Note: the PDK is modified. The flow below ran on ASAP7 with modified .lib files, in which the cells' delays, pin capacitances and power were randomly rescaled. The results are therefore not those of the original ASAP7. The other PDK files (.lef, .gds, wire RC) are unchanged.

File: config.mk
export PLATFORM = asap7
export DESIGN_NAME = mips_cpu_writeback_flat
export DESIGN_NICKNAME = d
export VERILOG_FILES = /design/src/rtl/mips_cpu_pkg.sv /design/src/rtl/mips_cpu_writeback_if.sv /design/src/rtl/mips_cpu_tag_fifo.sv /design/src/rtl/mips_cpu_writeback.sv /design/src/flat_wrapper.sv
export SDC_FILE = /design/constraint.sdc
export NUM_CORES = 1
export LEC_CHECK = 0
export ABC_AREA = 1
export BUFFER_PORTS_ARGS = -buffer_cell BUFx4_ASAP7_75t_R
export CAP_MARGIN = 20
export CORE_MARGIN = 1
export CORE_UTILIZATION = 30
export CORNER = TC
export CTS_BUF_LIST = BUFx16f_ASAP7_75t_R
export CTS_CLUSTER_DIAMETER = 8
export DETAILED_ROUTE_END_ITERATION = 7
export GPL_TIMING_DRIVEN = 0
export PLACE_DENSITY_LB_ADDON = 0.3
export SLEW_MARGIN = 20
export SYNTH_ARGS = -nofsm -noshare
export SYNTH_HDL_FRONTEND = slang
export SYNTH_HIERARCHICAL = 1
export SYNTH_MINIMUM_KEEP_SIZE = 0
export SYNTH_SLANG_ARGS = --single-unit
export TC_NLDM_LIB_FILES = /design/modified/asap7sc7p5t_AO_RVT_TT_nldm_211120.lib /design/modified/asap7sc7p5t_INVBUF_RVT_TT_nldm_220122.lib /design/modified/asap7sc7p5t_OA_RVT_TT_nldm_211120.lib /design/modified/asap7sc7p5t_SIMPLE_RVT_TT_nldm_211120.lib /design/modified/asap7sc7p5t_SEQ_RVT_TT_nldm_220123.lib
File: constraint.sdc
# times in ps, capacitances in fF
create_clock -name clk -period 910 [get_ports clk]
set_input_delay 91 -clock clk [delete_from_list [all_inputs] [get_ports clk]]
set_output_delay 91 -clock clk [all_outputs]
set_load 0.5 [all_outputs]
File: src/rtl/mips_cpu_pkg.sv
// Shared MIPS datapath types used by the writeback block and its tag FIFO.
package mips_cpu_pkg;

    typedef logic [4:0]  reg_idx_t;
    typedef logic [31:0] word_t;

    localparam reg_idx_t REG_ZERO = 5'd0;

    // One candidate register-file write: destination index plus data.
    typedef struct packed {
        reg_idx_t dest;
        word_t    data;
    } wb_req_t;

endpackage

File: src/rtl/mips_cpu_writeback_if.sv
// Bus between execute/memory stages, issue logic and the writeback block.
// With MIPS_WB_BYPASS_EN defined the bus also carries the forwarding outputs.
interface mips_cpu_writeback_if #(
    parameter int LOAD_DEPTH = 2
);
    import mips_cpu_pkg::*;

    logic     alu_valid;
    logic     alu_ready;
    reg_idx_t alu_reg;
    word_t    alu_data;

    logic     load_issue;
    logic     load_issue_ready;
    reg_idx_t load_issue_reg;
    logic     load_resp_valid;
    word_t    load_resp_data;

    reg_idx_t query_reg_1;
    reg_idx_t query_reg_2;
    logic     stall_1;
    logic     stall_2;

    logic     write_enable;
    reg_idx_t write_reg;
    word_t    write_data;

    logic [$clog2(LOAD_DEPTH):0] loads_pending;

`ifdef MIPS_WB_BYPASS_EN
    logic     bypass_hit_1;
    logic     bypass_hit_2;
    word_t    bypass_data_1;
    word_t    bypass_data_2;
`endif

    // The writeback block's own view.
    modport master (
`ifdef MIPS_WB_BYPASS_EN
        output bypass_hit_1, bypass_hit_2, bypass_data_1, bypass_data_2,
`endif
        input  alu_valid, alu_reg, alu_data,
        input  load_issue, load_issue_reg, load_resp_valid, load_resp_data,
        input  query_reg_1, query_reg_2,
        output alu_ready, load_issue_ready, stall_1, stall_2,
        output write_enable, write_reg, write_data, loads_pending
    );

    // The surrounding pipeline's view.
    modport slave (
`ifdef MIPS_WB_BYPASS_EN
        input  bypass_hit_1, bypass_hit_2, bypass_data_1, bypass_data_2,
`endif
        output alu_valid, alu_reg, alu_data,
        output load_issue, load_issue_reg, load_resp_valid, load_resp_data,
        output query_reg_1, query_reg_2,
        input  alu_ready, load_issue_ready, stall_1, stall_2,
        input  write_enable, write_reg, write_data, loads_pending
    );

endinterface

File: src/rtl/mips_cpu_tag_fifo.sv
// Circular FIFO of pending load destination tags, with per-entry match
// vectors so issue logic can see whether a queried register is still in flight.
module mips_cpu_tag_fifo
    import mips_cpu_pkg::*;
#(
    parameter int LOAD_DEPTH = 2
) (
    input  logic                        clk,
    input  logic                        reset,
    input  logic                        push,
    input  reg_idx_t                    push_tag,
    input  logic                        pop,
    output reg_idx_t                    head_tag,
    output logic                        full,
    output logic                        empty,
    output logic [$clog2(LOAD_DEPTH):0] count,
    input  reg_idx_t                    query_1,
    input  reg_idx_t                    query_2,
    output logic [LOAD_DEPTH-1:0]       match_1,
    output logic [LOAD_DEPTH-1:0]       match_2
);

    localparam int PW = $clog2(LOAD_DEPTH);
    localparam int CW = PW + 1;

    reg_idx_t              tag_mem [LOAD_DEPTH];
    logic [PW-1:0]         rd_ptr;
    logic [PW-1:0]         wr_ptr;
    logic [CW-1:0]         count_q;
    logic [LOAD_DEPTH-1:0] entry_valid;
    logic [PW-1:0]         offset;

    assign head_tag = tag_mem[rd_ptr];
    assign full     = (count_q == CW'(LOAD_DEPTH));
    assign empty    = (count_q == '0);
    assign count    = count_q;

    // Pointers wrap naturally because the depth is a power of two.
    always_ff @(posedge clk or posedge reset) begin
        if (reset) begin
            rd_ptr  <= '0;
            wr_ptr  <= '0;
            count_q <= '0;
            for (int i = 0; i < LOAD_DEPTH; i++) tag_mem[i] <= REG_ZERO;
        end else begin
            if (push) begin
                tag_mem[wr_ptr] <= push_tag;
                wr_ptr          <= wr_ptr + 1'b1;
            end
            if (pop) rd_ptr <= rd_ptr + 1'b1;
            if (push && !pop)      count_q <= count_q + 1'b1;
            else if (pop && !push) count_q <= count_q - 1'b1;
        end
    end

    // An entry is live when its distance from the read pointer is below the occupancy.
    always_comb begin
        entry_valid = '0;
        match_1     = '0;
        match_2     = '0;
        offset      = '0;
        for (int i = 0; i < LOAD_DEPTH; i++) begin
            offset         = PW'(i) - rd_ptr;
            entry_valid[i] = ({1'b0, offset} < count_q);
            match_1[i]     = entry_valid[i] && (tag_mem[i] == query_1);
            match_2[i]     = entry_valid[i] && (tag_mem[i] == query_2);
        end
    end

endmodule

File: src/rtl/mips_cpu_writeback.sv
// Register-file write-port arbiter: load responses, then held ALU results, then fresh ALU results.
// Optional MIPS_WB_BYPASS_EN turns last-cycle write matches into forwarding hits instead of stalls.
module mips_cpu_writeback
    import mips_cpu_pkg::*;
#(
    parameter int LOAD_DEPTH = 2
) (
    input  logic                      clk,
    input  logic                      reset,
    mips_cpu_writeback_if.master      bus
);

    localparam int CW = $clog2(LOAD_DEPTH) + 1;

    logic                  fifo_push;
    logic                  fifo_pop;
    logic                  fifo_full;
    logic                  fifo_empty;
    reg_idx_t              head_tag;
    logic [CW-1:0]         fifo_count;
    logic [LOAD_DEPTH-1:0] match_1;
    logic [LOAD_DEPTH-1:0] match_2;

    logic                  hold_valid;
    wb_req_t               hold_entry;
    logic                  alu_xfer;
    logic                  sel_valid;
    wb_req_t               sel;
    logic                  wr_en_q;
    wb_req_t               wr_q;

    logic                  hit_a1, hit_b1, hit_c1;
    logic                  hit_a2, hit_b2, hit_c2;

    assign alu_xfer  = bus.alu_valid && !hold_valid;
    assign fifo_pop  = bus.load_resp_valid && !fifo_empty;
    // A full FIFO still accepts an issue when a response frees the head slot in the same cycle.
    assign fifo_push = bus.load_issue && (!fifo_full || fifo_pop);

    assign bus.alu_ready        = !hold_valid;
    assign bus.load_issue_ready = !fifo_full;
    assign bus.loads_pending    = fifo_count;
    assign bus.write_enable     = wr_en_q;
    assign bus.write_reg        = wr_q.dest;
    assign bus.write_data       = wr_q.data;

    mips_cpu_tag_fifo #(.LOAD_DEPTH(LOAD_DEPTH)) u_fifo (
        .clk      (clk),
        .reset    (reset),
        .push     (fifo_push),
        .push_tag (bus.load_issue_reg),
        .pop      (fifo_pop),
        .head_tag (head_tag),
        .full     (fifo_full),
        .empty    (fifo_empty),
        .count    (fifo_count),
        .query_1  (bus.query_reg_1),
        .query_2  (bus.query_reg_2),
        .match_1  (match_1),
        .match_2  (match_2)
    );

    always_comb begin
        sel_valid = 1'b0;
        sel       = '0;
        if (fifo_pop) begin
            sel_valid = 1'b1;
            sel       = '{dest: head_tag, data: bus.load_resp_data};
        end else if (hold_valid) begin
            sel_valid = 1'b1;
            sel       = hold_entry;
        end else if (alu_xfer) begin
            sel_valid = 1'b1;
            sel       = '{dest: bus.alu_reg, data: bus.alu_data};
        end
    end

    // An accepted ALU result only loses the port to a load response, so that is when it is parked.
    always_ff @(posedge clk or posedge reset) begin
        if (reset) begin
            hold_valid <= 1'b0;
            hold_entry <= '0;
            wr_en_q    <= 1'b0;
            wr_q       <= '0;
        end else begin
            if (alu_xfer && fifo_pop) begin
                hold_valid <= 1'b1;
                hold_entry <= '{dest: bus.alu_reg, data: bus.alu_data};
            end else if (hold_valid && !fifo_pop) begin
                hold_valid <= 1'b0;
            end
            wr_en_q <= sel_valid && (sel.dest != REG_ZERO);
            if (sel_valid) wr_q <= sel;
        end
    end

    assign hit_a1 = |match_1;
    assign hit_b1 = hold_valid && (hold_entry.dest == bus.query_reg_1);
    assign hit_c1 = wr_en_q && (wr_q.dest == bus.query_reg_1);
    assign hit_a2 = |match_2;
    assign hit_b2 = hold_valid && (hold_entry.dest == bus.query_reg_2);
    assign hit_c2 = wr_en_q && (wr_q.dest == bus.query_reg_2);

`ifdef MIPS_WB_BYPASS_EN
    assign bus.stall_1       = (bus.query_reg_1 != REG_ZERO) && (hit_a1 || hit_b1);
    assign bus.stall_2       = (bus.query_reg_2 != REG_ZERO) && (hit_a2 || hit_b2);
    assign bus.bypass_hit_1  = (bus.query_reg_1 != REG_ZERO) && hit_c1;
    assign bus.bypass_hit_2  = (bus.query_reg_2 != REG_ZERO) && hit_c2;
    assign bus.bypass_data_1 = wr_q.data;
    assign bus.bypass_data_2 = wr_q.data;
`else
    assign bus.stall_1 = (bus.query_reg_1 != REG_ZERO) && (hit_a1 || hit_b1 || hit_c1);
    assign bus.stall_2 = (bus.query_reg_2 != REG_ZERO) && (hit_a2 || hit_b2 || hit_c2);
`endif

`ifndef SYNTHESIS
    logic waw_hit;

    always_comb begin
        waw_hit = 1'b0;
        for (int i = 0; i < LOAD_DEPTH; i++) begin
            if (u_fifo.entry_valid[i] && (u_fifo.tag_mem[i] == bus.alu_reg)) waw_hit = 1'b1;
        end
    end

    // A response with nothing outstanding is only legal alongside an issue into the empty FIFO.
    a_resp_without_load: assert property (@(posedge clk) disable iff (reset)
        (bus.load_resp_valid && !bus.load_issue) |-> !fifo_empty)
        else $error("load response with no outstanding load");

    a_alu_waw: assert property (@(posedge clk) disable iff (reset)
        (alu_xfer && (bus.alu_reg != REG_ZERO)) |-> !waw_hit)
        else $error("ALU write to a register with a pending load");
`endif

endmodule

File: src/flat_wrapper.sv
// flat-port wrapper written by rule: the top's interface ports become plain ports
module mips_cpu_writeback_flat import mips_cpu_pkg::*;
#(
    parameter int LOAD_DEPTH = 2
)
  (clk, reset, bus_alu_valid, bus_alu_reg, bus_alu_data, bus_load_issue, bus_load_issue_reg, bus_load_resp_valid, bus_load_resp_data, bus_query_reg_1, bus_query_reg_2, bus_alu_ready, bus_load_issue_ready, bus_stall_1, bus_stall_2, bus_write_enable, bus_write_reg, bus_write_data, bus_loads_pending);
  mips_cpu_writeback_if #(.LOAD_DEPTH(LOAD_DEPTH)) bus_i ();
  input  logic clk;
  input  logic reset;
  input wire logic [$bits(bus_i.alu_valid)-1:0] bus_alu_valid;
  input wire logic [$bits(bus_i.alu_reg)-1:0] bus_alu_reg;
  input wire logic [$bits(bus_i.alu_data)-1:0] bus_alu_data;
  input wire logic [$bits(bus_i.load_issue)-1:0] bus_load_issue;
  input wire logic [$bits(bus_i.load_issue_reg)-1:0] bus_load_issue_reg;
  input wire logic [$bits(bus_i.load_resp_valid)-1:0] bus_load_resp_valid;
  input wire logic [$bits(bus_i.load_resp_data)-1:0] bus_load_resp_data;
  input wire logic [$bits(bus_i.query_reg_1)-1:0] bus_query_reg_1;
  input wire logic [$bits(bus_i.query_reg_2)-1:0] bus_query_reg_2;
  output wire logic [$bits(bus_i.alu_ready)-1:0] bus_alu_ready;
  output wire logic [$bits(bus_i.load_issue_ready)-1:0] bus_load_issue_ready;
  output wire logic [$bits(bus_i.stall_1)-1:0] bus_stall_1;
  output wire logic [$bits(bus_i.stall_2)-1:0] bus_stall_2;
  output wire logic [$bits(bus_i.write_enable)-1:0] bus_write_enable;
  output wire logic [$bits(bus_i.write_reg)-1:0] bus_write_reg;
  output wire logic [$bits(bus_i.write_data)-1:0] bus_write_data;
  output wire logic [$bits(bus_i.loads_pending)-1:0] bus_loads_pending;
  assign bus_i.alu_valid = bus_alu_valid;
  assign bus_i.alu_reg = bus_alu_reg;
  assign bus_i.alu_data = bus_alu_data;
  assign bus_i.load_issue = bus_load_issue;
  assign bus_i.load_issue_reg = bus_load_issue_reg;
  assign bus_i.load_resp_valid = bus_load_resp_valid;
  assign bus_i.load_resp_data = bus_load_resp_data;
  assign bus_i.query_reg_1 = bus_query_reg_1;
  assign bus_i.query_reg_2 = bus_query_reg_2;
  assign bus_alu_ready = bus_i.alu_ready;
  assign bus_load_issue_ready = bus_i.load_issue_ready;
  assign bus_stall_1 = bus_i.stall_1;
  assign bus_stall_2 = bus_i.stall_2;
  assign bus_write_enable = bus_i.write_enable;
  assign bus_write_reg = bus_i.write_reg;
  assign bus_write_data = bus_i.write_data;
  assign bus_loads_pending = bus_i.loads_pending;
  mips_cpu_writeback #(.LOAD_DEPTH(LOAD_DEPTH)) u_core (.clk(clk), .reset(reset), .bus(bus_i));
endmodule
File: asap7_excerpts/config.mk
# From asap7/config.mk (excerpt)
# A value set with ?= is a default, which the design's own settings replace.
export DONT_USE_CELLS          = *x1p*_ASAP7* *xp*_ASAP7*
export DONT_USE_CELLS          += SDF* ICG*
export IO_PLACER_H             ?= M4
export IO_PLACER_V             ?= M5
export MIN_ROUTING_LAYER       ?= M2
export MIN_CLK_ROUTING_LAYER   ?= M4
export MAX_ROUTING_LAYER       ?= M7
File: asap7_excerpts/tech.lef
# From asap7/lef/asap7_tech_1x_201209.lef (excerpt)
LAYER M2
  TYPE ROUTING ;
  DIRECTION HORIZONTAL ;
  WIDTH 0.018 ;
  PITCH 0.045 0.036 ;
END M2
LAYER M3
  TYPE ROUTING ;
  DIRECTION VERTICAL ;
  PITCH 0.036 ;
  WIDTH 0.018 ;
END M3
LAYER M4
  TYPE ROUTING ;
  DIRECTION HORIZONTAL ;
  PITCH 0.048 ;
  WIDTH 0.024 ;
END M4
LAYER M5
  TYPE ROUTING ;
  DIRECTION VERTICAL ;
  PITCH 0.048 ;
  WIDTH 0.024 ;
END M5
LAYER M6
  TYPE ROUTING ;
  DIRECTION HORIZONTAL ;
  PITCH 0.064 ;
  WIDTH 0.032 ;
END M6
LAYER M7
  TYPE ROUTING ;
  DIRECTION VERTICAL ;
  PITCH 0.064 ;
  WIDTH 0.032 ;
  TYPE ROUTING ;
  DIRECTION VERTICAL ;
END M7
# From asap7/lef/asap7sc7p5t_28_R_1x_220121a.lef (excerpt)
SITE asap7sc7p5t
  CLASS CORE ;
  SIZE 0.054 BY 0.270 ;
END asap7sc7p5t
File: asap7_excerpts/setRC.tcl
# From asap7/setRC.tcl (excerpt)
# kohm/um and fF/um, for estimates until the routed wires are extracted.
set_layer_rc -layer M2 -resistance 4.62311E-02 -capacitance 1.84542E-01
set_layer_rc -layer M3 -resistance 3.63251E-02 -capacitance 1.53955E-01
set_layer_rc -layer M4 -resistance 2.03083E-02 -capacitance 1.89434E-01
set_layer_rc -layer M5 -resistance 1.93005E-02 -capacitance 1.71593E-01
set_layer_rc -layer M6 -resistance 1.18619E-02 -capacitance 1.76146E-01
set_layer_rc -layer M7 -resistance 1.25311E-02 -capacitance 1.47030E-01
set_wire_rc -signal -resistance 3.23151E-02 -capacitance 1.73323E-01
set_wire_rc -clock -resistance 5.13971E-02 -capacitance 1.44549E-01
File: asap7_excerpts/modified/cells.lib
/* modified .lib: these are not the original PDK's values */
/* An excerpt, not the whole library; the values are the modified ones that the flow read. It holds,
   for a selection of cell families, the type with the most instances after synthesis of run 1. It
   also covers part of the worst setup path after layout of run 1. Some of that path's arcs have
   their delay table, with only the index points near the path's slews and loads. Where several
   tables fit an arc's edges, the slowest sets its delay; tables that set no delay on this path are
   left out. The other tables are samples, cut to their first index points. All files have the units
   and conditions of the first. Other cells, attributes and tables are omitted. */
/* /design/modified/asap7sc7p5t_AO_RVT_TT_nldm_211120.lib (modified) */
library (asap7sc7p5t_AO_RVT_TT_nldm_211120) {
  delay_model : table_lookup;
  capacitive_load_unit (1,ff);
  leakage_power_unit : "1pW";
  time_unit : "1ps";
  voltage_unit : "1V";
  input_threshold_pct_fall : 50;
  input_threshold_pct_rise : 50;
  nom_voltage : 0.7;
  output_threshold_pct_fall : 50;
  output_threshold_pct_rise : 50;
  slew_lower_threshold_pct_fall : 10;
  slew_lower_threshold_pct_rise : 10;
  slew_upper_threshold_pct_fall : 90;
  slew_upper_threshold_pct_rise : 90;
  lu_table_template (delay_template_7x7_x1) {
    variable_1 : input_net_transition;
    variable_2 : total_output_net_capacitance;
  }
  cell (AO21x1_ASAP7_75t_R) {
    area : 0.08748;
    leakage_power () {
      value : 124.973;
    }
    pin (Y) {
      direction : output;
      function : "(A1 * A2) + (B)";
      max_capacitance : 46.08;
    }
    pin (A1) {
      direction : input;
      capacitance : 0.544905;
    }
    pin (A2) {
      direction : input;
      capacitance : 0.55862;
    }
    pin (B) {
      direction : input;
      capacitance : 0.559322;
    }
  }
  cell (AOI21x1_ASAP7_75t_R) {
    area : 0.11664;
    pin (Y) {
      direction : output;
      function : "(!A1 * !B) + (!A2 * !B)";
      max_capacitance : 23.04;
      timing () {
        related_pin : "A1";
        timing_sense : negative_unate;
        timing_type : combinational;
        cell_rise (delay_template_7x7_x1) {
          index_1 ("10, 20, 40");
          index_2 ("0.72, 1.44, 2.88");
          values ( \
            "10.3425, 13.1371, 18.5485", \
            "12.395, 15.5005, 20.922", \
            "15.2915, 18.9849, 25.442" \
          );
        }
      }
    }
    pin (A1) {
      direction : input;
      capacitance : 1.09027;
    }
    pin (A2) {
      direction : input;
      capacitance : 0.944023;
    }
    pin (B) {
      direction : input;
      capacitance : 1.11168;
    }
  }
}
/* /design/modified/asap7sc7p5t_INVBUF_RVT_TT_nldm_220122.lib (modified) */
library (asap7sc7p5t_INVBUF_RVT_TT_nldm_211120) {
  lu_table_template (delay_template_7x7_x1) {
    variable_1 : input_net_transition;
    variable_2 : total_output_net_capacitance;
  }
  cell (BUFx2_ASAP7_75t_R) {
    area : 0.0729;
    leakage_power () {
      value : 85.9484;
    }
    pin (Y) {
      direction : output;
      function : "A";
      max_capacitance : 92.16;
      timing () {
        related_pin : "A";
        timing_sense : positive_unate;
        timing_type : combinational;
        cell_rise (delay_template_7x7_x1) {
          index_1 ("10, 20, 40");
          index_2 ("11.52, 23.04");
          values ( \
            "40.6862, 63.9726", \
            "43.9007, 67.2352", \
            "49.6504, 72.9251" \
          );
        }
      }
    }
    pin (A) {
      direction : input;
      capacitance : 0.769362;
    }
  }
  cell (INVx1_ASAP7_75t_R) {
    area : 0.04374;
    leakage_power () {
      value : 30.6953;
    }
    pin (Y) {
      direction : output;
      function : "!A";
      max_capacitance : 46.08;
    }
    pin (A) {
      direction : input;
      capacitance : 0.719116;
    }
  }
  cell (INVx8_ASAP7_75t_R) {
    area : 0.1458;
    pin (Y) {
      direction : output;
      function : "!A";
      max_capacitance : 368.64;
      timing () {
        related_pin : "A";
        timing_sense : negative_unate;
        timing_type : combinational;
        cell_rise (delay_template_7x7_x1) {
          index_1 ("20, 40");
          index_2 ("5.76, 11.52, 23.04, 46.08");
          values ( \
            "15.8279, 21.1823, 29.6519, 45.7806", \
            "21.215, 28.4108, 39.372, 56.1631" \
          );
        }
      }
    }
    pin (A) {
      direction : input;
      capacitance : 5.34826;
    }
  }
}
/* /design/modified/asap7sc7p5t_OA_RVT_TT_nldm_211120.lib (modified) */
library (asap7sc7p5t_OA_RVT_TT_nldm_211120) {
  lu_table_template (delay_template_7x7_x1) {
    variable_1 : input_net_transition;
    variable_2 : total_output_net_capacitance;
  }
  power_lut_template (power_template_7x7_x1) {
    variable_1 : input_transition_time;
    variable_2 : total_output_net_capacitance;
  }
  cell (OAI21x1_ASAP7_75t_R) {
    area : 0.11664;
    leakage_power () {
      value : 92.4561;
    }
    pin (Y) {
      direction : output;
      function : "(!A1 * !A2) + (!B)";
      max_capacitance : 46.08;
      timing () {
        related_pin : "B";
        timing_sense : negative_unate;
        timing_type : combinational;
        when : "(!A1 * A2)";
        cell_fall (delay_template_7x7_x1) {
          index_1 ("40, 80");
          index_2 ("0.72, 1.44, 2.88");
          values ( \
            "16.4579, 20.0268, 25.8144", \
            "21.273, 26.1004, 33.9719" \
          );
        }
      }
      internal_power () {
        related_pin : "B";
        when : "(!A1 * A2)";
        rise_power (power_template_7x7_x1) {
          index_1 ("5, 10");
          index_2 ("0.72, 1.44, 2.88");
          values ( \
            "0.22101, 0.223384, 0.227198", \
            "0.214573, 0.218872, 0.220435" \
          );
        }
      }
    }
    pin (A1) {
      direction : input;
      capacitance : 1.27926;
    }
    pin (A2) {
      direction : input;
      capacitance : 1.09537;
    }
    pin (B) {
      direction : input;
      capacitance : 1.43829;
    }
  }
}
/* /design/modified/asap7sc7p5t_SIMPLE_RVT_TT_nldm_211120.lib (modified) */
library (asap7sc7p5t_SIMPLE_RVT_TT_nldm_211120) {
  lu_table_template (delay_template_7x7_x1) {
    variable_1 : input_net_transition;
    variable_2 : total_output_net_capacitance;
  }
  power_lut_template (power_template_7x7_x1) {
    variable_1 : input_transition_time;
    variable_2 : total_output_net_capacitance;
  }
  cell (AND3x1_ASAP7_75t_R) {
    area : 0.08748;
    leakage_power () {
      value : 100.76;
    }
    pin (Y) {
      direction : output;
      function : "(A * B * C)";
      max_capacitance : 46.08;
      timing () {
        related_pin : "A";
        timing_sense : positive_unate;
        timing_type : combinational;
        cell_rise (delay_template_7x7_x1) {
          index_1 ("5, 10");
          index_2 ("0.72, 1.44");
          values ( \
            "28.6932, 33.6481", \
            "30.3907, 35.4076" \
          );
        }
      }
    }
    pin (A) {
      direction : input;
      capacitance : 0.583857;
    }
    pin (B) {
      direction : input;
      capacitance : 0.547485;
    }
    pin (C) {
      direction : input;
      capacitance : 0.546767;
    }
  }
  cell (NAND2x1_ASAP7_75t_R) {
    area : 0.08748;
    leakage_power () {
      value : 73.9008;
    }
    pin (Y) {
      direction : output;
      function : "(!A) + (!B)";
      max_capacitance : 46.08;
      internal_power () {
        related_pin : "B";
        rise_power (power_template_7x7_x1) {
          index_1 ("5, 10");
          index_2 ("0.72, 1.44");
          values ( \
            "0.126032, 0.131045", \
            "0.121074, 0.125002" \
          );
        }
      }
    }
    pin (A) {
      direction : input;
      capacitance : 1.22783;
    }
    pin (B) {
      direction : input;
      capacitance : 1.22801;
    }
  }
  cell (NAND3x1_ASAP7_75t_R) {
    area : 0.16038;
    pin (Y) {
      direction : output;
      function : "(!A) + (!B) + (!C)";
      max_capacitance : 46.08;
      timing () {
        related_pin : "C";
        timing_sense : negative_unate;
        timing_type : combinational;
        cell_fall (delay_template_7x7_x1) {
          index_1 ("10, 20, 40");
          index_2 ("0.72, 1.44");
          values ( \
            "10.8219, 13.0025", \
            "12.6419, 15.0088", \
            "15.1057, 17.7774" \
          );
        }
      }
    }
    pin (A) {
      direction : input;
      capacitance : 1.60404;
    }
    pin (B) {
      direction : input;
      capacitance : 1.56281;
    }
    pin (C) {
      direction : input;
      capacitance : 1.49792;
    }
  }
  cell (NOR2x1_ASAP7_75t_R) {
    area : 0.08748;
    leakage_power () {
      value : 77.139;
    }
    pin (Y) {
      direction : output;
      function : "(!A * !B)";
      max_capacitance : 46.08;
      timing () {
        related_pin : "A";
        timing_sense : negative_unate;
        timing_type : combinational;
        cell_rise (delay_template_7x7_x1) {
          index_1 ("5, 10, 20");
          index_2 ("0.72, 1.44");
          values ( \
            "8.54645, 11.13", \
            "9.93105, 12.535", \
            "12.1294, 15.0269" \
          );
        }
      }
    }
    pin (A) {
      direction : input;
      capacitance : 1.39189;
    }
    pin (B) {
      direction : input;
      capacitance : 1.41388;
    }
  }
  cell (OR2x2_ASAP7_75t_R) {
    area : 0.08748;
    leakage_power () {
      value : 151.688;
    }
    pin (Y) {
      direction : output;
      function : "(A) + (B)";
      max_capacitance : 92.16;
      timing () {
        related_pin : "A";
        timing_sense : positive_unate;
        timing_type : combinational;
        cell_rise (delay_template_7x7_x1) {
          index_1 ("5, 10, 20");
          index_2 ("1.44, 2.88, 5.76");
          values ( \
            "18.1294, 21.4352, 27.3488", \
            "19.858, 23.1794, 29.0957", \
            "23.1576, 26.4361, 32.35" \
          );
        }
      }
    }
    pin (A) {
      direction : input;
      capacitance : 0.714471;
    }
    pin (B) {
      direction : input;
      capacitance : 0.734277;
    }
  }
  cell (TIEHIx1_ASAP7_75t_R) {
    area : 0.04374;
    leakage_power () {
      value : 0.762845;
    }
    pin (H) {
      direction : output;
      function : "1";
    }
  }
  cell (XOR2x2_ASAP7_75t_R) {
    area : 0.16038;
    leakage_power () {
      value : 145.97;
    }
    pin (Y) {
      direction : output;
      function : "(A * !B) + (!A * B)";
      max_capacitance : 92.16;
      timing () {
        related_pin : "A";
        timing_sense : positive_unate;
        timing_type : combinational;
        when : "!B";
        cell_rise (delay_template_7x7_x1) {
          index_1 ("5, 10");
          index_2 ("1.44, 2.88, 5.76");
          values ( \
            "36.0598, 42.1754, 52.6565", \
            "37.9482, 44.0596, 54.5405" \
          );
        }
      }
    }
    pin (A) {
      direction : input;
      capacitance : 1.05896;
    }
    pin (B) {
      direction : input;
      capacitance : 1.11784;
    }
  }
}
/* /design/modified/asap7sc7p5t_SEQ_RVT_TT_nldm_220123.lib (modified) */
library (asap7sc7p5t_SEQ_RVT_TT_nldm_220123) {
  lu_table_template (delay_template_7x7) {
    variable_1 : input_net_transition;
    variable_2 : total_output_net_capacitance;
  }
  power_lut_template (passive_power_template_7x1) {
    variable_1 : input_transition_time;
  }
  cell (DFFASRHQNx1_ASAP7_75t_R) {
    area : 0.37908;
    leakage_power () {
      value : 337.609;
    }
    pin (QN) {
      direction : output;
      function : "IQN";
      max_capacitance : 46.08;
      timing () {
        related_pin : "CLK";
        timing_sense : non_unate;
        timing_type : rising_edge;
        cell_fall (delay_template_7x7) {
          index_1 ("10, 20, 40");
          index_2 ("2.88, 5.76");
          values ( \
            "60.672, 72.4896", \
            "63.6295, 75.4492", \
            "68.617, 80.4403" \
          );
        }
      }
    }
    pin (CLK) {
      direction : input;
      capacitance : 0.509189;
      internal_power () {
        when : "(!D * !RESETN * !SETN * !QN)";
        rise_power (passive_power_template_7x1) {
          index_1 ("5, 10");
          values ( \
            "0.232302, 0.229774" \
          );
        }
      }
    }
    pin (D) {
      direction : input;
      capacitance : 0.617847;
    }
    pin (RESETN) {
      direction : input;
      capacitance : 0.813769;
    }
    pin (SETN) {
      direction : input;
      capacitance : 1.1874;
    }
    ff (IQN,IQNN) {
      clear : "!SETN";
      clocked_on : "CLK";
      next_state : "!D";
      preset : "!RESETN";
    }
  }
}
The following results are with the modified .lib, not the original.
# [After elaboration in Yosys (flattened, before gate mapping)]
# Index checks and enable logic that the tools add are counted.
[totals] register_bits=90 input_bits=89 elab_cells=86
[op_classes] n_eq_ne=9 n_lt_le_gt_ge=5 reduce_logical=37 n_addsub=6 bitwise=2 mux=16
[op_table] operator="$mux W37" count=3
[op_table] operator="$eq A5 B5 Y1" count=8
[op_table] operator="$mux W5" count=4
[op_table] operator="$logic_and A1 B1 Y1" count=19
[op_table] operator="$reduce_bool A5 Y1" count=3
[op_table] operator="$bwmux W10" count=1
[op_table] operator="$demux W5 S1" count=1
[op_table] operator="$logic_not A1 Y1" count=5
[op_table] operator="$logic_or A1 B1 Y1" count=5
[op_table] operator="$mux W1" count=5
[op_table] operator="$ge A2 B2 Y1 const B" count=2
[op_table] operator="$lt A1 B2 Y1" count=2
[op_table] operator="$mux W2" count=2
[op_table] operator="$not A1 Y2" count=2
[op_table] operator="$reduce_bool A2 Y1" count=2
[op_table] operator="$reduce_or A2 Y1" count=2
[op_table] operator="$add A1 B1 Y1 const B" count=2
[op_table] operator="$add A2 B1 Y2 const B" count=1
[op_table] operator="$eq A2 B2 Y1 const B" count=1
[op_table] operator="$logic_not A2 Y1" count=1
[op_table] operator="$lt A2 B1 Y1 const B" count=1
[op_table] operator="$sub A1 B1 Y1 const A" count=2
[op_table] operator="$sub A2 B1 Y2 const B" count=1

# [Logic depth before layout (Yosys ltp)]
# Gate-level depths: netlist of run 1.
[depth] depth_word=9 depth_mapped=9

# [Modules after synthesis]
# The synthesis of run 1 kept the hierarchy.
[modules_own_cells] mod="mips_cpu_writeback" cells_each=550 area_each_um2=72.506 seq_area_each_um2=28.810 n_inst=1
[modules_own_cells] mod="mips_cpu_tag_fifo" cells_each=140 area_each_um2=16.971 seq_area_each_um2=5.307 n_inst=1

# [Least setup slack after synthesis of run 1]
# No wires, ideal clock.
[synth_path] path_kind="flip-flop to flip-flop" start="register u_core.u_fifo.count_q[1], in the netlist u_core/u_fifo/count[1]" end="register u_core.u_fifo.count_q[0], in the netlist u_core/u_fifo/count[0]" path_stages_with_launch=10 arrival_time_ps=366.3 n_path_buf=2 slack_ps=527.0 setup_ps=16.7 synth_period_minus_slack_ps=383.0 path_cell_list="DFFASRHQNx1 INVx3 NOR2x1 NOR2x2 BUFx2 OA21x2 BUFx6f XOR2x1 AND2x4 NOR2x2"
[synth_via] elab_chain_len=8 elab_cells_between_ends=13 classes_between="eq/ne (1); mux (1); reduce/logical (11)"
[synth_rtl] element="start: declaration" line_no="mips_cpu_tag_fifo.sv:29" source="logic [CW-1:0] count_q;"
[synth_rtl] element="start signal: assignment" line_no="mips_cpu_tag_fifo.sv:51" source="if (push && !pop) count_q <= count_q + 1'b1;"
[synth_rtl] element="start signal: assignment" line_no="mips_cpu_tag_fifo.sv:52" source="else if (pop && !push) count_q <= count_q - 1'b1;"
[synth_rtl] element="$logic_not A2 Y1 *" line_no="mips_cpu_tag_fifo.sv:35" source="assign empty = (count_q == '0);"
[synth_rtl] element="named net u_core.fifo_empty" line_no="mips_cpu_writeback.sv:18" source="logic fifo_empty;"
[synth_rtl] element="$logic_not A1 Y1 *" line_no="mips_cpu_writeback.sv:36" source="assign fifo_pop = bus.load_resp_valid && !fifo_empty;"
[synth_rtl] element="$logic_and A1 B1 Y1 *" line_no="mips_cpu_writeback.sv:36"
[synth_rtl] element="named net u_core.fifo_pop" line_no="mips_cpu_writeback.sv:16" source="logic fifo_pop;"
[synth_rtl] element="$logic_or A1 B1 Y1 *" line_no="mips_cpu_writeback.sv:38" source="assign fifo_push = bus.load_issue && (!fifo_full || fifo_pop);"
[synth_rtl] element="$logic_and A1 B1 Y1 *" line_no="mips_cpu_writeback.sv:38"
[synth_rtl] element="named net u_core.fifo_push" line_no="mips_cpu_writeback.sv:15" source="logic fifo_push;"
[synth_rtl] element="$logic_not A1 Y1" line_no="mips_cpu_tag_fifo.sv:52"
[synth_rtl] element="$logic_and A1 B1 Y1" line_no="mips_cpu_tag_fifo.sv:52"
[synth_rtl] element="$reduce_bool A2 Y1 (no line)"
# Mark *: on every way through the listed nets, which the timed path passes. The rest lies on a longest branch.
# A chain may end at the register's enable or synchronous reset.

# [Final worst setup path of run 1]
[layout_path] start="register u_core.hold_valid" end="output port bus_stall_1"
[layout_via] elab_chain_len=4
[layout_rtl] element="start: declaration" line_no="mips_cpu_writeback.sv:24" source="logic hold_valid;"
[layout_rtl] element="start signal: assignment" line_no="mips_cpu_writeback.sv:81" source="hold_valid <= 1'b0;"
[layout_rtl] element="start signal: assignment" line_no="mips_cpu_writeback.sv:87" source="hold_valid <= 1'b1;"
[layout_rtl] element="start signal: assignment" line_no="mips_cpu_writeback.sv:90" source="hold_valid <= 1'b0;"
[layout_rtl] element="$logic_and A1 B1 Y1" line_no="mips_cpu_writeback.sv:98" source="assign hit_b1 = hold_valid && (hold_entry.dest == bus.query_reg_1);"
[layout_rtl] element="$logic_or A1 B1 Y1 (2 in series)" line_no="mips_cpu_writeback.sv:112" source="assign bus.stall_1 = (bus.query_reg_1 != REG_ZERO) && (hit_a1 || hit_b1 || hit_c1);"
[layout_rtl] element="$logic_and A1 B1 Y1" line_no="mips_cpu_writeback.sv:112"
[layout_rtl] element="end: declaration" line_no="flat_wrapper.sv:21" source="output wire logic [$bits(bus_i.stall_1)-1:0] bus_stall_1;"
# Every way passes these cells.

# [Use of the excerpt's cells after synthesis of run 1]
[synth_cell_usage] cell_type="NAND2x1" count=122 total_area_um2=10.673
[synth_cell_usage] cell_type="DFFASRHQNx1" count=90 total_area_um2=34.117
[synth_cell_usage] cell_type="INVx1" count=89 total_area_um2=3.893
[synth_cell_usage] cell_type="AND3x1" count=68 total_area_um2=5.949
[synth_cell_usage] cell_type="OAI21x1" count=65 total_area_um2=7.582
[synth_cell_usage] cell_type="NOR2x1" count=57 total_area_um2=4.986
[synth_cell_usage] cell_type="AO21x1" count=54 total_area_um2=4.724
[synth_cell_usage] cell_type="AOI21x1" count=25 total_area_um2=2.916
[synth_cell_usage] cell_type="BUFx2" count=15 total_area_um2=1.094
[synth_cell_usage] cell_type="OR2x2" count=12 total_area_um2=1.050
[synth_cell_usage] cell_type="XOR2x2" count=8 total_area_um2=1.283
[synth_cell_usage] cell_type="NAND3x1" count=4 total_area_um2=0.642
[synth_cell_usage] cell_type="TIEHIx1" count=2 total_area_um2=0.087
[synth_cell_usage] cell_type="INVx8" count=1 total_area_um2=0.146
[synth_cell_usage] cell_type="types not in the excerpt (18)" count=78 total_area_um2=10.337
[synth_cell_usage] cell_type="total" count=690 total_area_um2=89.477

# [Worst setup path after layout of run 1, arc by arc]
# Loads are pin plus wire capacitance. Wire resistance can move a delay away from a plain table lookup.
[layout_launch] path_kind="flip-flop to output port" launch_clock_arrival_ps=55.4
[layout_path_arcs] cell_type="DFFASRHQNx1" pins="CLK->QN" edge_in_out="rise->fall" wire_delay_in_ps=0.0 in_slew_ps=13.8 fanout=2 load_cap_fF=4.40 arc_delay_ps=67.8 t_out_ps=123.3
[layout_path_arcs] cell_type="BUFx12f" pins="A->Y" edge_in_out="fall->fall" wire_delay_in_ps=0.3 in_slew_ps=44.2 fanout=10 load_cap_fF=17.70 arc_delay_ps=32.7 t_out_ps=156.3
[layout_path_arcs] cell_type="INVx8" pins="A->Y" edge_in_out="fall->rise" wire_delay_in_ps=2.8 in_slew_ps=20.7 fanout=9 load_cap_fF=12.33 arc_delay_ps=21.6 t_out_ps=180.7
[layout_path_arcs] cell_type="BUFx2" pins="A->Y" edge_in_out="rise->rise" wire_delay_in_ps=1.0 in_slew_ps=27.4 fanout=10 load_cap_fF=14.89 arc_delay_ps=50.7 t_out_ps=232.5
[layout_path_arcs] cell_type="OAI21x1" pins="B->Y" edge_in_out="rise->fall" wire_delay_in_ps=1.2 in_slew_ps=75.5 fanout=1 load_cap_fF=1.19 arc_delay_ps=23.8 t_out_ps=257.5
[layout_path_arcs] cell_type="AOI21x1" pins="B->Y" edge_in_out="fall->rise" wire_delay_in_ps=0.1 in_slew_ps=26.2 fanout=1 load_cap_fF=1.65 arc_delay_ps=19.2 t_out_ps=276.8
[layout_path_arcs] cell_type="NAND3x1" pins="C->Y" edge_in_out="rise->fall" wire_delay_in_ps=0.2 in_slew_ps=23.1 fanout=1 load_cap_fF=1.41 arc_delay_ps=15.3 t_out_ps=292.2
[layout_path_arcs] cell_type="AOI21x1" pins="A1->Y" edge_in_out="fall->rise" wire_delay_in_ps=0.2 in_slew_ps=17.3 fanout=1 load_cap_fF=1.09 arc_delay_ps=13.3 t_out_ps=305.7
[layout_path_arcs] cell_type="BUFx4" pins="A->Y" edge_in_out="rise->rise" wire_delay_in_ps=0.1 in_slew_ps=16.9 fanout=1 load_cap_fF=0.64 arc_delay_ps=25.4 t_out_ps=331.2
[layout_path_end] arrival_time_ps=331.3 required_time_ps=819.0 slack_ps=487.7

The following results are with the modified .lib, not the original.
==> impl_metrics.ini, run 1 <==
[status]
status = finished clean

[timing]
hold_viol_final = 0
finalSetupViolCount = 0
skew_ps = 5.456
tns_ps = 0
fmax_ghz = 2.368
slew_violations = 0
worst_slew_pin_slew_ps = 173.7
min_period_over_period_pct = 46.41
rsz0062_at_grt = no
slew_headroom_pct = 45.71
period_minus_slack_ps = 422.3

[synthesis]
yosys.area.top_type_share_pct = 38.13
yosysMostFrequentCell = NAND2x1
syn-instance-count = 690
synth-async-reset-ratio_pct = 100.0
synth_top_area_cell = DFFASRHQNx1
ys_seq_elements = 90
ys_warn_count = 34
synth_cell_types = 32
synthSimpleGateAreaFrac_pct = 30.89
syn_area_per_cell_um2 = 0.1297
ys.flop_type = DFFASRHQNx1
ys_top_cells_by_area = DFFASRHQNx1, NAND2x1, OAI21x1, AND3x1, NOR2x1
synth_comb_area_leader = simple AND/OR/NAND/NOR gates
ys_seq_area_share_pct = 38.13
netlist_area_um2 = 89.48
synth-compound-area-share_pct = 19.65
netlist_top_cells_count = NAND2x1, DFFASRHQNx1, INVx1, AND3x1, OAI21x1
synth_fa_ha_area_share_pct = 0
synth_xor_area_share_pct = 1.988

[placed_design]
dpl.hpwl_mm = 1.652
io_buffers = 132
dp.cells = 1038
place_area_um2 = 111.1
routabilityCongestion = 0.5352

[critical_path]
r2r_setup_slack_ps = 498
cpPeakStageDelay_ps = 68
required_ps = 819
crit_chain = BUFx12f, INVx8, BUFx2, OAI21x1, AOI21x1, NAND3x1, AOI21x1, BUFx4
critPathKind = reg -> out
crit_fanout = 10
worstPathArrival_ps = 331
critPathCaptureType = output pin
rr_startpoint = u_core/u_fifo/count[1]
crit_slowest_cell = DFFASRHQNx1
crit_top_cell = AOI21x1
crit_start = u_core/hold_valid
start_kind = flip-flop
reg2regPathDepth = 9
r2r_end = u_core/u_fifo/count[0]
endpoint = bus_stall_1

[cts]
cts_buffer_depth = 2
postCtsResizedCells = 0
cts_buffers = 9
clock_latency_ps = 56
htreeDepth = 3
cts_setup_buffers = 0
hold_buffers = 0
path_clk_slew_ps = 19
cts_tree = built
root_buffer = BUFx16f
clock_sinks = 90

[drt]
drtAntennaViolNets = 0
drtPass1Iterations = 2
post_drt_wl_per_cell_um = 2.013
drcViolationCount = 0
wl_mm = 2.122
via_per_inst = 6.197
drt-initial-drc-count = 78
vias = 6532

[final_layout]
final_cell_area_um2 = 115.8
largest-register = u_core/hold_entry
drive_gt1_share_pct = 26.62
fill_cells = 1519
diodes = 0
layout.cells.non_filler = 1054
nets = 1012
area_growth_syn_to_layout_pct = 29.43
largest_reg_flops = 37

[worst_hold_path]
holdPathStages = 3
hold_class = in -> reg

[floorplanning]
start_util_pct = 30.54
core_um2 = 293.0
die_y_um = 19.27
fp.dieW_um = 19.27
dieArea_um2 = 371.3
rows = 63
io_pins = 133

[power_and_ir_drop]
power_density_nw_per_um2 = 6230
p_leak_nw = 69.34
peakVddDrop_v = 0.001903

[global_route]
grt-ovfl-total = 0
first_global_vias = 6205
grt_max_degree = 32
grt_pass1_wl_mm = 3.280
track_usage_pct = 7.177

[job]
maxCapViolCount = 0
-- through the flow --
step	util, %	total power, W	hold slack, ps	setup WS [ps]
after floorplan	-	0.0005103	69.37	503.2
after global placement	37.70	0.0005976	70.69	370.4
after detailed placement	37.92	0.0006003	70.97	497.8
after CTS	39.52	0.0007287	60.22	479.7
after global routing	39.52	0.0007554	62.57	472.9
final	39.52	0.0007215	64.93	487.7
-- worst min-delay path by stage --
stage / start / endpoint
after floorplan: u_core/hold_entry[10] / u_core/hold_entry[10]
after detailed placement: u_core/hold_entry[11] / u_core/hold_entry[11]
after global placement: u_core/hold_entry[27] / u_core/hold_entry[27]
final: bus_load_resp_data[22] / u_core/bus.write_data[22]
after CTS: bus_alu_data[31] / u_core/hold_entry[31]
after global routing: bus_load_resp_data[23] / u_core/bus.write_data[23]
-- worst max-delay path: cells and delay by family (launching register included) --
family | cells | cell delay, ps
DFF | 1 | 68
AOI/OAI and AO/OA | 3 | 56
buffers and inverters | 4 | 130
and+or+nand+nor | 1 | 15
-- logic make-up after synthesis --
| family | Yosys count |
|---|---|
| flip-flops | 90 |
| other | 2 |
| buffers and inverters | 130 |
| AO/OA/AOI/OAI | 163 |
| AND/OR/NAND/NOR | 294 |
| XOR/XNOR | 11 |
-- power breakdown --
part	internal [W]	switching (W)
registers	0.000175	0.0000469
logic	0.000125	0.000246
clock network	0.0000623	0.0000652
total	0.000363	0.000358
-- area by class of cell --
type / count / area [um2] / share of cell area [%]
flip-flops and latches: 90 / 34.12 / 29.46
well taps: 126 / 3.674 / 3.173
clock buffers: 12 / 3.849 / 3.324
repair buffers: 134 / 14.06 / 12.14
multi-input cells: 468 / 47.01 / 40.59
plain buffers: 35 / 3.776 / 3.261
inverters: 95 / 4.534 / 3.915
tie cells: 90 / 3.937 / 3.399
clock inverters: 4 / 0.8602 / 0.7428
-- per-layer routing --
metal	vias up	global-route usage (%)	share of wire (%)	routed length (um)
M1	2569	-	-	-
M2	3583	16.45	41	863
M3	298	13.98	47	996
M4	82	2.338	7.7	163
M5	0	2.445	4.6	98
M6	0	0	0	0
M7	-	0	0	0
-- layout by cell type, fill, tap and decap left out, types with 2 or more instances in the layout --
master	instances
BUFx4	132
NAND2x1	122
DFFASRHQNx1	90
TIEHIx1	90
INVx1	88
AND3x1	68
OAI21x1	65
NOR2x1	57
AO21x1	54
AOI21x1	25
NAND2x2	21
BUFx2	15
BUFx16f	13
BUFx3	12
OR2x2	12
OA21x2	8
XOR2x2	8
BUFx12f	5
OAI22x1	5
BUFx6f	4
NAND3x1	4
AO22x1	4
NOR2x2	3
INVx2	2
OR3x1	2
NOR3x1	2
AOI22x1	2
OR4x1	2
INVx3	2
XNOR2x2	2
Note: power is estimated with default switching activity, not from simulation.
==> inputs of run 2 (changes only) <==
==> constraint.sdc (replaced) <==
# times in ps, capacitances in fF
create_clock -name clk -period 410 [get_ports clk]
set_input_delay 41 -clock clk [delete_from_list [all_inputs] [get_ports clk]]
set_output_delay 41 -clock clk [all_outputs]
set_load 0.5 [all_outputs]
The following results are with the modified .lib, not the original.
==> run 2 against run 1 <==
Against the previous run:
- register-to-register slack lost 480 ps
- critical endpoint is now u_core/u_fifo/count[0]
- flip-flop and latch count is the same
- sequential power grew 120%
- largest power group unchanged
- via count shrank 0.15%
- cell area is essentially flat
==> impl_metrics.ini, run 2 (same netlist as run 1, synthesis figures left out) <==
[drt]
drtAntennaViolNets = 0
wl_mm = 2.119
post_drt_wl_per_cell_um = 2.010
drcViolationCount = 0
drtPass1Iterations = 2
vias = 6522
drt-initial-drc-count = 84
via_per_inst = 6.188

[timing]
min_period_over_period_pct = 96.28
period_minus_slack_ps = 394.8
hold_viol_final = 0
skew_ps = 5.453
finalSetupViolCount = 0
slew_headroom_pct = 45.29
worst_slew_pin_slew_ps = 175.1
tns_ps = 0
fmax_ghz = 2.533
slew_violations = 0
rsz0062_at_grt = no

[cts]
path_clk_slew_ps = 19
clock_latency_ps = 56
cts_buffers = 9
clock_sinks = 90
postCtsResizedCells = 1
cts_tree = built
hold_buffers = 0
cts_setup_buffers = 0
cts_buffer_depth = 2
htreeDepth = 3
root_buffer = BUFx16f

[power_and_ir_drop]
p_leak_nw = 69.38
switching_share_pct = 49.70
peakVddDrop_v = 0.004225
p_comb_share_pct = 51.5
total_power_w = 0.001603
power.internal_w = 0.0008061
pwr-share-seq_pct = 30.8
power_density_nw_per_um2 = 13830
clockPowerShare_pct = 17.7
switchingPower_w = 0.0007967

[final_layout]
diodes = 0
layout.cells.non_filler = 1054
mostFrequentLayoutCell = BUFx4
fin_util_pct = 39.54
largest_reg_flops = 37
fill_cells = 1518
nets = 1012
final_cell_mix = BUFx4, NAND2x1, DFFASRHQNx1, TIEHIx1, INVx1
drive_gt1_share_pct = 26.72
largest-register = u_core/hold_entry
seq_area_um2 = 34.12
area_growth_syn_to_layout_pct = 29.49
final_cell_area_um2 = 115.9
multi_input_comb_area_um2 = 47.06

[floorplanning]
start_util_pct = 30.54
die_y_um = 19.27
rows = 63
io_pins = 133
fp.dieW_um = 19.27
dieArea_um2 = 371.3
core_um2 = 293.0

[global_route]
grt_pass1_wl_mm = 3.280
grt_max_degree = 32
grt-ovfl-total = 0
track_usage_pct = 7.177
first_global_vias = 6203

[placed_design]
dp.cells = 1038
dpl.hpwl_mm = 1.652
place_area_um2 = 111.1
routabilityCongestion = 0.5352
io_buffers = 132

[critical_path]
crit_fanout = 13
critPathCaptureType = flip-flop
start_kind = flip-flop
critPathKind = reg -> reg
required_ps = 451
worstPathArrival_ps = 436

[status]
status = finished clean

[job]
maxCapViolCount = 0

[worst_hold_path]
hold_class = in -> reg
-- run 2: cell types whose count changed in the layout (fill, tap and decap cells not counted) --
cell | previous run | this run
NOR2x2 | 3 | 4
NOR2x1 | 57 | 56
-- run 2: worst paths after layout --
path / from / endpoint / slack [ps] / depth (start not counted)
min: bus_load_resp_data[22] / u_core/bus.write_data[22] / 15 / 3
min reg2reg: u_core/hold_entry[19] / u_core/hold_entry[19] / 71 / 2
max reg2reg: u_core/u_fifo/count[1] / u_core/u_fifo/count[0] / 15 / 9
max in group asynchronous: reset / u_core/hold_entry[13] / 313 / 3
max: u_core/u_fifo/count[1] / u_core/u_fifo/count[0] / 15 / 9
min in group asynchronous: reset / u_core/hold_valid / 20 / 2
-- run 2: power by group through the flow --
| stage | clock network (W) | logic [W] | registers (W) |
|---|---|---|---|
| 3_5_place_dp | 0 | 0.000832 | 0.000500 |
| 6_report | 0.000283 | 0.000826 | 0.000494 |
| 5_1_grt | 0.000296 | 0.000880 | 0.000503 |
| 2_1_floorplan | 0 | 0.000644 | 0.000489 |
| 4_1_cts | 0.000287 | 0.000837 | 0.000495 |
| 3_3_place_gp | 0 | 0.000826 | 0.000500 |
-- run 2: critical path, cell delays in order (launching register included) --
cell	delay (ps)
DFFASRHQNx1	72
INVx3	34
NOR2x2	28
NOR2x2	26
BUFx2	46
OA21x2	36
BUFx6f	24
XOR2x1	54
AND2x4	47
NOR2x2	9
-- run 2: routing by layer --
metal / GRT usage [%] / wire length (um) / part of all wire, % / up-vias
M1: - / - / - / 2569
M2: 16.45 / 863 / 41 / 3578
M3: 13.98 / 995 / 47 / 293
M4: 2.338 / 161 / 7.6 / 82
M5: 2.445 / 98 / 4.6 / 0
M6: 0 / 0 / 0 / 0
M7: 0 / 0 / 0 / -
-- run 2: per-stage QoR --
stage          setup slack, ps  hold WS, ps
2_1_floorplan            27.03        49.06
3_3_place_gp            -79.59        70.69
3_5_place_dp            -2.169        70.97
4_1_cts                  13.19        10.22
5_1_grt                 0.3247        12.57
6_report                 15.24        14.93
-- run 2: layout make-up --
class                      count  share of cell area, %
clock inverter                 4                 0.7424
multi-input combinational    468                  40.62
sequential                    90                  29.45
inverter                      95                  3.913
clock buffer                  12                  3.322
timing repair buffer         134                  12.13
tie                           90                  3.398
buffer                        35                  3.259
tap                          126                  3.171
==> inputs of run 3 (changes only) <==
--- a/config.mk
+++ b/config.mk
@@ -6,7 +6,7 @@
 export NUM_CORES = 1
 export LEC_CHECK = 0
 export ABC_AREA = 1
-export BUFFER_PORTS_ARGS = -buffer_cell BUFx4_ASAP7_75t_R
+export BUFFER_PORTS_ARGS = -buffer_cell BUFx2_ASAP7_75t_R
 export CAP_MARGIN = 20
 export CORE_MARGIN = 1
 export CORE_UTILIZATION = 30
@@ -15,6 +15,7 @@
 export CTS_CLUSTER_DIAMETER = 8
 export DETAILED_ROUTE_END_ITERATION = 7
 export GPL_TIMING_DRIVEN = 0
+export HOLD_SLACK_MARGIN = 6.0
 export PLACE_DENSITY_LB_ADDON = 0.3
 export SLEW_MARGIN = 20
 export SYNTH_ARGS = -nofsm -noshare
The following results are with the modified .lib, not the original.
==> run 3 against run 2 <==
Against the previous run:
- flip-flop and latch count did not move
- final cell count grew 0.57%
- register-to-register slack is essentially flat
- wire length decreased by 0.66%
- non-clock buffer count rose by 6
- global-route usage fell by 0.088 points
- via count down 0.75%
- cell area down 3.4%
- sequential power hardly changed
- count of clock-buffer cells in the layout shrank 2
- worst setup slack got worse by 1.3 ps
- critical path type unchanged
- largest power group unchanged
==> impl_metrics.ini, run 3 (same netlist as run 1, synthesis figures left out) <==
[status]
status = finished clean

[timing]
hold_viol_final = 0
slew_violations = 0
slew_headroom_pct = 45.53
fmax_ghz = 2.525
min_period_over_period_pct = 96.60
rsz0062_at_grt = no
skew_ps = 5.968
worst_slew_pin_slew_ps = 174.3
finalSetupViolCount = 0
worst_slack_ps = 13.96
period_minus_slack_ps = 396.0

[drt]
drtPass1Iterations = 3
post_drt_wl_per_cell_um = 1.986
via_per_inst = 6.107
vias = 6473
wl_m4_um = 136
drcViolationCount = 0
wl_m3_mm = 1.001
wl_m2_um = 873
drtAntennaViolNets = 0
wl_mm = 2.105
drt-initial-drc-count = 87

[placed_design]
io_buffers = 132
dp.cells = 1039
dp_slack_ps = -3.002
routabilityCongestion = 0.5270
dpl.hpwl_mm = 1.645

[final_layout]
largest-register = u_core/hold_entry
largest_reg_flops = 37
diodes = 0
drive_gt1_share_pct = 27.09
nets = 1018
final_cell_mix = BUFx2, NAND2x1, DFFASRHQNx1, TIEHIx1, INVx1
layout.cells.non_filler = 1060
mostFrequentLayoutCell = BUFx2
area_growth_syn_to_layout_pct = 25.03

[critical_path]
critPathKind = reg -> reg
crit_chain = INVx3, NOR2x2, NOR2x2, BUFx2, OA21x2, BUFx6f, XOR2x1, AND2x4, NOR2x2
worstPathArrival_ps = 434
start_kind = flip-flop
required_ps = 448
critPathCaptureType = flip-flop
crit_fanout = 13
cpPeakStageDelay_ps = 69
crit_slowest_cell = DFFASRHQNx1
crit_buf_inv = 3
cpLargestDelayFamily = simple AND/OR/NAND/NOR gates
crit_top_cell = NOR2x2
r2r_setup_slack_ps = 14

[floorplanning]
fp.dieW_um = 19.27
rows = 63
core_um2 = 293.0
dieArea_um2 = 371.3
die_y_um = 19.27
start_util_pct = 30.54
io_pins = 133

[cts]
cts_buffer_depth = 2
cts_tree = built
clock_latency_ps = 57
htreeDepth = 3
cts_buffers = 9
clock_sinks = 90
path_clk_slew_ps = 14
root_buffer = BUFx16f

[global_route]
track_usage_pct = 7.088
grt_use_m4_pct = 2.296
first_global_vias = 6194
grt_busiest_layer = M2
grt-ovfl-total = 0
use_m2_pct = 16.02
m3_usage_pct = 14.01
grt_pass1_wl_mm = 3.235
grt_max_degree = 32

[power_and_ir_drop]
power_density_nw_per_um2 = 13810
total_power_w = 0.001545
peakVddDrop_v = 0.004578
p_leak_nw = 64.81

[worst_hold_path]
hold_class = in -> reg

[job]
maxCapViolCount = 0
## run 3: layer usage
metal,vias to the layer above,share of wire (%)
M7,-,0
M6,0,0
M5,0,4.4
M4,84,6.5
M3,266,48
M2,3542,41
M1,2581,-
## run 3: worst reg2reg max path, stage delays in order (launching register included)
cell	delay (ps)
DFFASRHQNx1	69
INVx3	33
NOR2x2	29
NOR2x2	27
BUFx2	46
OA21x2	39
BUFx6f	24
XOR2x1	55
AND2x4	47
NOR2x2	9
## run 3: final cells by class
type	instances	area, um2
Fill cell	1560	181.1
Multi-Input combinational cell	468	47.06
Sequential cell	90	34.12
Timing Repair Buffer	140	10.83
Inverter	95	4.534
Tie cell	90	3.937
Buffer	35	3.776
Tap cell	126	3.674
Clock buffer	10	3.208
Clock inverter	6	0.7290
## run 3: through the flow
step,utilization [%],cell area (um2),TNS [ps],hold slack (ps)
after floorplan,-,93.33,0,49.06
after global routing,38.18,111.9,0,7.733
after CTS,38.12,111.7,0,6.772
after detailed placement,36.68,107.5,-3.002,60.50
after global placement,36.39,106.6,-5640,68.13
final,38.18,111.9,0,10.12
## run 3: final timing paths
path	end	cells after the start	startpoint
min reg2reg	u_core/hold_entry[21]	2	u_core/hold_entry[21]
min in group asynchronous	u_core/hold_valid	3	reset
min	u_core/bus.write_data[1]	3	bus_load_resp_data[1]
max in group asynchronous	u_core/hold_entry[25]	5	reset
max reg2reg	u_core/u_fifo/count[0]	9	u_core/u_fifo/count[1]
max	u_core/u_fifo/count[0]	9	u_core/u_fifo/count[1]
## run 3: where the power goes
group / total [W] / switching, W / internal (W)
logic: 0.000800 / 0.000549 / 0.000250
registers: 0.000494 / 0.000104 / 0.000390
clock network: 0.000252 / 0.000136 / 0.000116
## run 3: what timing repair did
action / CTS / global route
hold endpoints to repair: 3 / 0
gates resized for setup: 1 / 0
setup endpoints to repair: 4 / 4
hold buffers: 3 / 0
setup buffers: 0 / 2
